$ cat config.mk
export PLATFORM = asap7
export DESIGN_NAME = fetch_stage
export DESIGN_NICKNAME = d
export VERILOG_FILES = /design/src/rtl/fetch_stage.sv
export SDC_FILE = /design/constraint.sdc
export NUM_CORES = 1
export LEC_CHECK = 0
export CAP_MARGIN = 15
export CORE_MARGIN = 0.75
export CORE_UTILIZATION = 35
export CORNER = TC
export DETAILED_ROUTE_END_ITERATION = 7
export DONT_BUFFER_PORTS = 1
export GPL_TIMING_DRIVEN = 0
export PLACE_DENSITY_LB_ADDON = 0.12
export SLEW_MARGIN = 10
export SYNTH_ARGS = -nofsm -noshare
export SYNTH_HDL_FRONTEND = slang
export SYNTH_SLANG_ARGS = --single-unit
$ cat constraint.sdc
# times in ps, capacitances in fF
create_clock -name clk -period 565 [get_ports clk]
set_input_delay 113 -clock clk [delete_from_list [all_inputs] [get_ports clk]]
set_output_delay 113 -clock clk [all_outputs]
set_load 3 [all_outputs]
$ cat src/rtl/fetch_stage.sv
// Instruction fetch: PC register, IDLE/FETCH/WAIT request FSM, IF/ID register,
// and immediate-format flags decoded from the registered instruction.
module fetch_stage (
  input  logic        clk,
  input  logic        reset,
  input  logic        stall,
  input  logic        take_branch,
  input  logic [63:0] branch_pc,
  input  logic [63:0] branch_offset,
  output logic        imem_req,
  output logic [63:0] imem_addr,
  input  logic        imem_ready,
  input  logic [31:0] imem_data,
  output logic [31:0] ibus,
  output logic [63:0] if_pc,
  output logic        id_valid,
  output logic        i_type,
  output logic        d_type,
  output logic        b_type,
  output logic        cb_type,
  output logic        iw_type
);

  typedef enum logic [1:0] {IDLE, FETCH, WAIT} state_t;

  state_t      state, state_n;
  logic [63:0] pc, pc_n, if_pc_n;
  logic [31:0] ibus_n;
  logic        vld_n, accept;

  assign imem_req  = (state != IDLE);
  assign imem_addr = pc;
  assign accept    = imem_req & imem_ready & ~stall & ~take_branch;

  always_ff @(posedge clk) begin
    if (reset) begin
      state    <= IDLE;
      pc       <= '0;
      ibus     <= '0;
      if_pc    <= '0;
      id_valid <= 1'b0;
    end else begin
      state    <= state_n;
      pc       <= pc_n;
      ibus     <= ibus_n;
      if_pc    <= if_pc_n;
      id_valid <= vld_n;
    end
  end

  always_comb begin
    state_n = state;
    pc_n    = pc;
    ibus_n  = ibus;
    if_pc_n = if_pc;
    vld_n   = id_valid;
    if (take_branch) begin
      // Redirect wins over stall and any same-cycle memory response.
      pc_n    = (branch_pc + branch_offset) & ~64'd3;
      vld_n   = 1'b0;
      state_n = FETCH;
    end else if (state == IDLE) begin
      state_n = FETCH;
      if (!stall) vld_n = 1'b0;
    end else if (stall) begin
      state_n = state;
    end else if (accept) begin
      ibus_n  = imem_data;
      if_pc_n = pc;
      vld_n   = 1'b1;
      pc_n    = pc + 64'd4;
      state_n = FETCH;
    end else begin
      vld_n   = 1'b0;
      state_n = WAIT;
    end
  end

  // Opcode prefixes are mutually exclusive, so at most one flag can assert.
  always_comb begin
    b_type  = 1'b0;
    cb_type = 1'b0;
    iw_type = 1'b0;
    i_type  = 1'b0;
    d_type  = 1'b0;
    if (id_valid) begin
      b_type  = (ibus[31:26] == 6'b000101) || (ibus[31:26] == 6'b100101);
      cb_type = (ibus[31:24] == 8'b10110100) || (ibus[31:24] == 8'b10110101);
      iw_type = (ibus[31:23] == 9'b110100101) || (ibus[31:23] == 9'b111100101);
      d_type  = (ibus[31:21] == 11'b11111000010) || (ibus[31:21] == 11'b11111000000);
      case (ibus[31:22])
        10'b1001000100, 10'b1011000100, 10'b1101000100, 10'b1111000100,
        10'b1001001000, 10'b1111001000, 10'b1011001000, 10'b1101001000:
          i_type = 1'b1;
        default: i_type = 1'b0;
      endcase
    end
  end

endmodule

==> results of run 1 <==
==> worst register-to-register path, stage delays in order (launching register included) <==
cell and delay (ps):
DFFHQNx1 65, OR4x1 47, OR5x1 65, OR4x1 62
OR3x1 40, BUFx6f 23, OR5x1 58, OR5x1 59
XNOR2x1 26, OA33x2 44, NAND2x2 14
==> power by group <==
part           leakage, nW  total, mW  switching [mW]  internal (mW)
Clock                 9.98      0.376           0.158          0.218
Combinational          128      0.353           0.181          0.172
Sequential            35.5      0.386          0.0209          0.365
==> final cells by class <==
| class | instances | area share |
|---|---|---|
| buffer | 80 | 0.0290 |
| inverter | 173 | 0.0372 |
| clock inverter | 11 | 0.00602 |
| tie | 4 | 0.000860 |
| multi-input combinational | 1187 | 0.647 |
| sequential | 159 | 0.228 |
| clock buffer | 21 | 0.0277 |
| tap | 172 | 0.0246 |
==> metal layers <==
layer / up-vias / global-route usage
M1: 5805 / -
M2: 8763 / 0.269
M3: 1021 / 0.218
M4: 195 / 0.0390
M5: 0 / 0.0225
M6: 0 / 0
M7: - / 0
==> final timing paths <==
path	start	cells past startpoint	to
max	imem_addr[6]	10	imem_addr[49]
min	stall	2	state[1]
max reg2reg	imem_addr[6]	10	imem_addr[49]
min reg2reg	state[1]	2	state[1]
==> cell usage after synthesis <==
master / instances / share of area
AO21x1: 250 / 0.11
INVx1: 173 / 0.040
DFFHQNx1: 159 / 0.24
OA211x2: 144 / 0.088
AND2x2: 137 / 0.063
XOR2x2: 94 / 0.079
BUFx2: 79 / 0.030
AND3x1: 59 / 0.027
MAJx2: 54 / 0.037
XNOR2x2: 50 / 0.042
OA21x2: 48 / 0.026
OR3x1: 47 / 0.021
AND4x1: 42 / 0.022
AO221x1: 42 / 0.032
OR2x2: 39 / 0.018
OR4x1: 32 / 0.017
NAND2x1: 31 / 0.014
OAI21x1: 19 / 0.012
NOR2x1: 16 / 0.0073
AOI21x1: 15 / 0.0091
AO31x2: 14 / 0.017
OR5x1: 12 / 0.0073
AOI211x1: 8 / 0.0073
AO32x1: 7 / 0.0043
AND5x1: 4 / 0.0024
AO211x2: 4 / 0.0049
AO22x1: 4 / 0.0027
AOI221x1: 3 / 0.0032
AO222x2: 2 / 0.0018
NAND3x1: 2 / 0.0017
NOR3x1: 2 / 0.0017
XNOR2x1: 2 / 0.0018
BUFx6f: 1 / 0.00076
NAND2x2: 1 / 0.00076
OA31x2: 1 / 0.0011
OA33x2: 1 / 0.00076
OAI22x1: 1 / 0.00076
TIELOx1: 1 / 0.00023
==> metrics by stage <==
stage | setup slack (ps) | utilization | std cells | instance area, um2 | hold slack, ps
after detailed placement | 53.2 | 0.362 | 1775 | 197 | 69.9
after global routing | 42.4 | 0.375 | 1807 | 203 | 39.8
after floorplan | 88.7 | - | 1603 | 192 | 67.0
after global placement | 53.2 | 0.362 | 1775 | 197 | 68.6
final | 47.4 | 0.375 | 1807 | 203 | 43.3
after CTS | 51.2 | 0.375 | 1807 | 203 | 40.8
==> cell families (layout without fill, tap and decap cells) <==
| logic type | count (synthesis) | after routing | synth area share |
|---|---|---|---|
| flip-flops | 159 | 159 | 0.242 |
| buffers and inverters | 253 | 285 | 0.0704 |
| AND/OR/NAND/NOR | 424 | 424 | 0.204 |
| XOR/XNOR | 146 | 146 | 0.122 |
| adder cells (fa/ha/maj) | 54 | 54 | 0.0370 |
| other | 1 | 4 | 0.000228 |
| AO/OA/AOI/OAI | 563 | 563 | 0.324 |
==> flip-flops by register name (all words and copies together) (netlist names) <==
signal and flops:
ibus 32, id_valid 1, imem_addr 62, state 2, if_pc 62
==> placed cells by master, fill, tap and decap left out, types with 3 or more instances in the layout <==
| cell | netlist | final |
|---|---|---|
| INVx1 | 173 | 173 |
| NAND2x1 | 31 | 31 |
| OR2x2 | 39 | 39 |
| AO221x1 | 42 | 42 |
| XNOR2x2 | 50 | 50 |
| AO211x2 | 4 | 4 |
| AOI21x1 | 15 | 15 |
| XOR2x2 | 94 | 94 |
| AO21x1 | 250 | 250 |
| OA211x2 | 144 | 144 |
| OA21x2 | 48 | 48 |
| AND3x1 | 59 | 59 |
| OR5x1 | 12 | 12 |
| OR3x1 | 47 | 47 |
| OR4x1 | 32 | 32 |
| TIELOx1 | 1 | 4 |
| DFFHQNx1 | 159 | 159 |
| AOI221x1 | 3 | 3 |
| INVx5 | 0 | 3 |
| NOR2x1 | 16 | 16 |
| BUFx16f | 0 | 16 |
| AOI211x1 | 8 | 8 |
| AO32x1 | 7 | 7 |
| INVx3 | 0 | 5 |
| AND5x1 | 4 | 4 |
| AND2x2 | 137 | 137 |
| AND4x1 | 42 | 42 |
| AO31x2 | 14 | 14 |
| OAI21x1 | 19 | 19 |
| AO22x1 | 4 | 4 |
| BUFx2 | 79 | 82 |
| MAJx2 | 54 | 54 |
==> metrics.yaml, run 1 <==
outcome:
  status: "finished clean"
worst_setup_path:
  cp_slowest_cell: "DFFHQNx1"
  path_buf_inv: 1
  slowest_delay_ps: 65
  crit_top_cell: "OR5x1"
  critical_path_class: "register to register"
  crit_chain: "OR4x1, OR5x1, OR4x1, OR3x1, BUFx6f, OR5x1, OR5x1, XNOR2x1, OA33x2, NAND2x2"
  cp.required_ps: 630
  critPathArrivalTime_ps: 582
  ff2ff_setup_slack_ps: 47
  startpoint_type: "register"
  cp_max_fo: 8
  cp_top_family: "simple AND/OR/NAND/NOR gates"
  worstSetupEndpointType: "register"
pwr:
  total_power_mw: 1.12
  p_leak_nw: 173
  power-per-cell-area_nw_per_um2: 5480
  ir_drop_uv: 2700
floorplan:
  die_x_um: 24.9
  fp.dieArea_um2: 619
  core-area_um2: 543
  rows: 86
  ioPinCount: 332
  initial_core_util: 0.353
  die_h_um: 24.9
synthesis:
  syn_area_per_cell_um2: 0.120
  netlist_instances: 1600
  ys_seq_elements: 159
  synthDistinctLibCells: 38
  synth.cell_area_um2: 191
  synth_warnings: 1
  ys_seq_area_frac: 0.242
place:
  place_hpwl_um: 4970
  gp_congestion: 0.580
  port-buffer-count: 0
layout:
  final_layout_size_suffix_gt1_frac: 0.429
  regArea_um2: 46.4
  fillerInstances: 2794
  multi_input_area_um2: 132
  nets: 1787
  area_delta_synth_final_pct: 6.27
  antennaDiodeCount: 0
detailed_routing:
  wl_m2_um: 2470
  drcViolationCount: 0
  first_iter_violations: 401
  wl_m4_um: 619
  wl_per_cell_um: 3.33
  wl_m3_um: 2740
  first_pass_iters: 4
  top_layer_used: "M5"
  viasPerCell: 8.73
  vias: 15784
  postRouteAntennaNets: 0
  drt_wl_total_um: 6020
cts:
  cts_resized: 0
  cts_root_buffer: "BUFx8"
  cts_setup_buffers: 0
  cts_hold_buffers: 0
  cts_htree_levels: 4
  clkTransAtPathRegs_ps: 14
  clk_latency_ps: 80
  cts_sinks: 159
  cts_tree: "done"
  cts_buffers: 17
  clock_path_buffers: 2
sta:
  skew_ps: 6.92
  slew_headroom: 0.727
  finalSetupTns_ps: 0
  setup_viol: 0
  grt_setup_unrepaired: "no"
  hold_viol: 0
  maxSlewViolCount: 0
  fmax_mhz: 1930
  post-route-period-util: 0.916
  min_period_ps: 518
  worst_pin_slew_ps: 87.5
global_route:
  globalRouteOverflowTotal: 0
  grt_pass1_wl_um: 8480
  grt_start_max_net_pins: 17
  grt_usage: 0.113
  grt_pass1_vias: 13751
min_path:
  hold_path.class: "primary input to register"
run:
  drv_cap: 0
No activity file was read; power rests on OpenSTA's default activity.
==> inputs of run 2 (changes only) <==
--- a/config.mk
+++ b/config.mk
@@ -6,13 +6,15 @@
 export NUM_CORES = 1
 export LEC_CHECK = 0
 export CAP_MARGIN = 15
+export CELL_PAD_IN_SITES_DETAIL_PLACEMENT = 0
+export CELL_PAD_IN_SITES_GLOBAL_PLACEMENT = 1
 export CORE_MARGIN = 0.75
 export CORE_UTILIZATION = 35
 export CORNER = TC
 export DETAILED_ROUTE_END_ITERATION = 7
 export DONT_BUFFER_PORTS = 1
 export GPL_TIMING_DRIVEN = 0
-export PLACE_DENSITY_LB_ADDON = 0.12
+export PLACE_DENSITY = 0.66
 export SLEW_MARGIN = 10
 export SYNTH_ARGS = -nofsm -noshare
 export SYNTH_HDL_FRONTEND = slang
==> metrics.yaml, run 2 (synthesis gave the netlist of run 1 again) <==
cts:
  clkTransAtPathRegs_ps: 13  # about the same
  clock_path_buffers: 2  # unchanged
  cts_tree: "done"
  cts_sinks: 159  # unchanged
  cts_root_buffer: "BUFx8"
  cts_setup_buffers: 0  # unchanged
  cts_buffers: 17  # unchanged
  cts_resized: 0  # unchanged
  cts_htree_levels: 4  # unchanged
  clk_latency_ps: 80  # about the same
  cts_hold_buffers: 0  # unchanged
worst_setup_path:
  r2r_end: "imem_addr[49]"
  cp_max_fo: 8  # unchanged
  r2r_cells: 10  # unchanged
  rr_startpoint: "imem_addr[6]"
  slowest_delay_ps: 65  # about the same
  worstSetupEndpointType: "register"
  crit_chain: "OR4x1, OR5x1, OR4x1, OR3x1, BUFx6f, OR5x1, OR5x1, XNOR2x1, OA33x2, NAND2x2"
  cp.required_ps: 629  # about the same
  cp_slowest_cell: "OR5x1"
  ff2ff_setup_slack_ps: 52  # +5 ps
  startpoint_type: "register"
  critical_path_class: "register to register"
  critPathArrivalTime_ps: 577  # -5 ps
  crit_top_cell: "OR5x1"
pwr:
  ir_drop_uv: 2290  # -15%
  p_leak_nw: 173  # +0.17%
  power-per-cell-area_nw_per_um2: 5520  # +0.60%
sta:
  hold_viol: 0  # unchanged
  finalSetupTns_ps: 0  # unchanged
  worst_pin_slew_ps: 87.2  # -0.346 ps
  skew_ps: 7.46  # +0.538 ps
  min_period_ps: 513  # -4.55 ps
  setup_viol: 0  # unchanged
  maxSlewViolCount: 0  # unchanged
  post-route-period-util: 0.908  # -0.00805
  slew_headroom: 0.728  # +0.00108
  grt_setup_unrepaired: "no"
  fmax_mhz: 1950  # +0.89%
layout:
  layout_commonest_cell: "AO21x1"
  nets: 1787  # unchanged
  fillerInstances: 2712  # -2.9%
  area_delta_synth_final_pct: 6.22  # about the same
  final_layout_size_suffix_gt1_frac: 0.428  # -0.000700
  instances_no_fill: 1805  # -0.11%
  antennaDiodeCount: 0  # unchanged
  layout_common_cells: "AO21x1, INVx1, DFFHQNx1"
place:
  port-buffer-count: 0  # unchanged
  place_hpwl_um: 4920  # -1.1%
  dp.cells: 1775  # unchanged
  gp_congestion: 0.574  # -0.93%
detailed_routing:
  drt_wl_total_um: 5930  # -1.5%
  drcViolationCount: 0  # unchanged
  viasPerCell: 8.67  # -0.76%
  first_pass_iters: 4  # unchanged
  wl_per_cell_um: 3.28  # -1.4%
  first_iter_violations: 344  # -14%
  vias: 15646  # -0.87%
  postRouteAntennaNets: 0  # unchanged
min_path:
  hold_end: "state[1]"
  min_path_cells: 2  # unchanged
  hold_path.class: "primary input to register"
  hp-start: "stall"
global_route:
  globalRouteOverflowTotal: 0  # unchanged
  grt_start_max_net_pins: 17  # unchanged
  grt_usage: 0.111  # -0.00104
  grt_pass1_wl_um: 8440  # -0.45%
  grt_pass1_vias: 13828  # +0.56%
outcome:
  status: "finished clean"
run:
  drv_cap: 0  # unchanged
floorplan:
  ioPinCount: 332  # unchanged
  core-area_um2: 543  # unchanged
  rows: 86  # unchanged
  die_h_um: 24.9  # unchanged
  initial_core_util: 0.353  # unchanged
  fp.dieArea_um2: 619  # unchanged
  die_x_um: 24.9  # unchanged
run 2: power by group:
group	internal [mW]	leakage, nW	switching (mW)
Clock	0.232	10.3	0.151
Sequential	0.366	35.5	0.0211
Combinational	0.172	128	0.179
Total	0.770	173	0.352
run 2: area by class of cell:
| type | instances | area, um2 | share of cell area |
|---|---|---|---|
| inverter | 173 | 7.57 | 0.0372 |
| tie | 4 | 0.175 | 0.000860 |
| tap | 172 | 5.02 | 0.0247 |
| clock buffer | 22 | 6.08 | 0.0299 |
| sequential | 159 | 46.4 | 0.228 |
| buffer | 80 | 5.90 | 0.0290 |
| clock inverter | 8 | 0.685 | 0.00337 |
| multi-input combinational | 1187 | 132 | 0.647 |
run 2: worst max-delay path: cells and delay by family (launching register included):
| kind | cells | cell delay (ps) |
|---|---|---|
| AO/OA/AOI/OAI | 1 | 44 |
| XOR/XNOR | 1 | 25 |
| buffers and inverters | 1 | 23 |
| flip-flops | 1 | 64 |
| AND/OR/NAND/NOR | 7 | 338 |
run 2: how the worst max path moves through the flow:
stage,endpoint,cells past startpoint,slack (ps),startpoint
2_1_floorplan,imem_addr[49],10,89,imem_addr[6]
3_3_place_gp,imem_addr[49],10,54,imem_addr[6]
3_5_place_dp,imem_addr[49],10,55,imem_addr[6]
4_1_cts,imem_addr[49],10,52,imem_addr[6]
5_1_grt,imem_addr[49],10,43,imem_addr[6]
6_report,imem_addr[49],10,52,imem_addr[6]
run 2: metal layers:
layer | routed length (um) | global-route usage
M2 | 2350 | 0.258
M3 | 2720 | 0.220
M4 | 641 | 0.0391
M5 | 221 | 0.0255
M6 | 0 | 0
M7 | 0 | 0
run 2: stage by stage:
| step | utilization | total power, mW | hold slack, ps | setup WS [ps] | cell area, um2 |
|---|---|---|---|---|---|
| floorplan | - | 0.693 | 67.0 | 88.7 | 192 |
| global placement | 0.362 | 0.747 | 68.4 | 53.8 | 197 |
| detailed placement | 0.362 | 0.748 | 70.3 | 54.7 | 197 |
| CTS | 0.375 | 1.13 | 40.4 | 52.3 | 203 |
| global route | 0.375 | 1.15 | 40.0 | 42.8 | 203 |
| finish | 0.375 | 1.12 | 45.2 | 51.9 | 203 |
==> inputs of run 3 (changes only) <==
==> config.mk (replaced) <==
export PLATFORM = asap7
export DESIGN_NAME = fetch_stage
export DESIGN_NICKNAME = d
export VERILOG_FILES = /design/src/rtl/fetch_stage.sv
export SDC_FILE = /design/constraint.sdc
export NUM_CORES = 1
export LEC_CHECK = 0
export CAP_MARGIN = 30
export CORE_MARGIN = 0.75
export CORE_UTILIZATION = 35
export CORNER = TC
export DETAILED_ROUTE_END_ITERATION = 7
export DONT_BUFFER_PORTS = 1
export GPL_TIMING_DRIVEN = 0
export PLACE_DENSITY = 0.54
export SLEW_MARGIN = 10
export SYNTH_ARGS = -nofsm -noshare
export SYNTH_HDL_FRONTEND = slang
export SYNTH_SLANG_ARGS = --single-unit
==> metrics.yaml, run 3 (synthesis gave the netlist of run 1 again) <==
cts:
  clock_path_buffers: 2  # unchanged
  cts_htree_levels: 4  # unchanged
  cts_tree: "done"
  cts_buffers: 17  # unchanged
  cts_root_buffer: "BUFx8"
  cts_hold_buffers: 0  # unchanged
  clkTransAtPathRegs_ps: 13  # about the same
  cts_resized: 0  # unchanged
  cts_setup_buffers: 0  # unchanged
  clk_latency_ps: 80  # about the same
  cts_sinks: 159  # unchanged
worst_setup_path:
  critical_path_class: "register to register"
  cp-startpoint: "imem_addr[6]"
  critPathArrivalTime_ps: 576  # about the same
  ff2ff_setup_slack_ps: 53  # about the same
  startpoint_type: "register"
  r2r_cells: 10  # unchanged
  worstSetupEndpointType: "register"
  cp-endpoint: "imem_addr[49]"
  cp_slowest_cell: "OR5x1"
  cp.required_ps: 629  # about the same
  crit_chain: "OR4x1, OR5x1, OR4x1, OR3x1, BUFx6f, OR5x1, OR5x1, XNOR2x1, OA33x2, NAND2x2"
  slowest_delay_ps: 65  # about the same
  cp_max_fo: 8  # unchanged
  crit_top_cell: "OR5x1"
  r2r_end: "imem_addr[49]"
  rr_startpoint: "imem_addr[6]"
global_route:
  grt_pass1_wl_um: 8380  # -0.73%
  globalRouteOverflowTotal: 0  # unchanged
  grt_usage: 0.111  # -0.000699
  grt_pass1_vias: 13754  # -0.54%
  grt_start_max_net_pins: 17  # unchanged
place:
  place_hpwl_um: 4920  # about the same
  port-buffer-count: 0  # unchanged
  dp.cells: 1775  # unchanged
  gp_congestion: 0.574  # -0.12%
detailed_routing:
  first_pass_iters: 4  # unchanged
  viasPerCell: 8.65  # -0.23%
  wl_per_cell_um: 3.27  # -0.41%
  first_iter_violations: 282  # -18%
  postRouteAntennaNets: 0  # unchanged
  drt_wl_total_um: 5900  # -0.52%
  vias: 15593  # -0.34%
  drcViolationCount: 0  # unchanged
floorplan:
  core-area_um2: 543  # unchanged
  ioPinCount: 332  # unchanged
  die_x_um: 24.9  # unchanged
  rows: 86  # unchanged
  initial_core_util: 0.353  # unchanged
  fp.dieArea_um2: 619  # unchanged
  die_h_um: 24.9  # unchanged
pwr:
  total_power_mw: 1.14  # +1.6%
  power-per-cell-area_nw_per_um2: 5590  # +1.4%
  p_leak_nw: 174  # +0.41%
  ir_drop_uv: 2170  # -5.3%
layout:
  area_delta_synth_final_pct: 6.40
  final_layout_size_suffix_gt1_frac: 0.427  # -0.000701
  multi_input_area_um2: 132  # unchanged
  layout_common_cells: "AO21x1, INVx1, DFFHQNx1"
  layout_commonest_cell: "AO21x1"
  nets: 1787  # unchanged
  instances_no_fill: 1803  # -0.11%
  regArea_um2: 46.4  # unchanged
  post-route-util: 0.375  # +0.000618
  fillerInstances: 2748  # +1.3%
  antennaDiodeCount: 0  # unchanged
sta:
  min_period_ps: 512  # -1.34 ps
  maxSlewViolCount: 0  # unchanged
  fin_hold_ws_ps: 45.2  # +0.0719 ps
  grt_setup_unrepaired: "no"
  post-route-period-util: 0.906  # -0.00237
  setup_viol: 0  # unchanged
  worst_pin_slew_ps: 77.1  # -10.1 ps
  fmax_mhz: 1950  # +0.26%
  hold_viol: 0  # unchanged
  slew_headroom: 0.759  # +0.0316
  finalSetupTns_ps: 0  # unchanged
  skew_ps: 6.49  # -0.973 ps
outcome:
  status: "finished clean"
min_path:
  hold_path.class: "primary input to register"
  min_path_cells: 2  # unchanged
run:
  drv_cap: 0  # unchanged
-- run 3: cell count changes in the layout (fill, tap and decap cells not counted) --
cell / delta
BUFx2: -3
INVx3: -1
INVx5: +1
INVx6: -1
BUFx24: +1
BUFx10: +1
-- run 3: worst min-delay path by stage --
stage | slack, ps | to | start
floorplan | 67 | state[1] | state[1]
global placement | 68 | state[1] | state[1]
detailed placement | 71 | state[1] | state[1]
CTS | 42 | state[1] | stall
global route | 42 | state[1] | stall
finish | 45 | state[1] | stall
-- run 3: power breakdown --
group / internal, mW / switching, mW / leakage, nW
sequential: 0.365 / 0.0209 / 35.5
combinational: 0.172 / 0.179 / 128
clock: 0.251 / 0.150 / 11.0
-- run 3: final cells by class --
cell class,instances,share of cell area
Sequential cell,159,0.228
Multi-Input combinational cell,1187,0.646
Clock buffer,21,0.0319
Inverter,173,0.0371
Buffer,80,0.0290
Tap cell,172,0.0246
Tie cell,4,0.000859
Clock inverter,7,0.00293
-- run 3: critical path: cells and delay by family (launching register included) --
kind | cells | cell delay (ps)
flip-flops | 1 | 65
AO/OA/AOI/OAI | 1 | 44
AND/OR/NAND/NOR | 7 | 335
buffers and inverters | 1 | 23
XOR/XNOR | 1 | 25
-- run 3: routing by layer --
layer  up-vias  GRT usage  part of all wire  wire length (um)
M5           2     0.0286             0.043               252
M1        5803          -                 -                 -
M6           0          0                 0                 0
M7           -          0                 0                 0
M4         214     0.0370              0.11               635
M3        1069      0.215              0.45              2660
M2        8505      0.260              0.40              2350
-- run 3: metrics by stage --
step	cell area [um2]	worst slack, ps
final	204	53.3
after global routing	204	42.1
after CTS	204	51.2
after detailed placement	197	52.5
after global placement	197	53.3
after floorplan	192	88.7
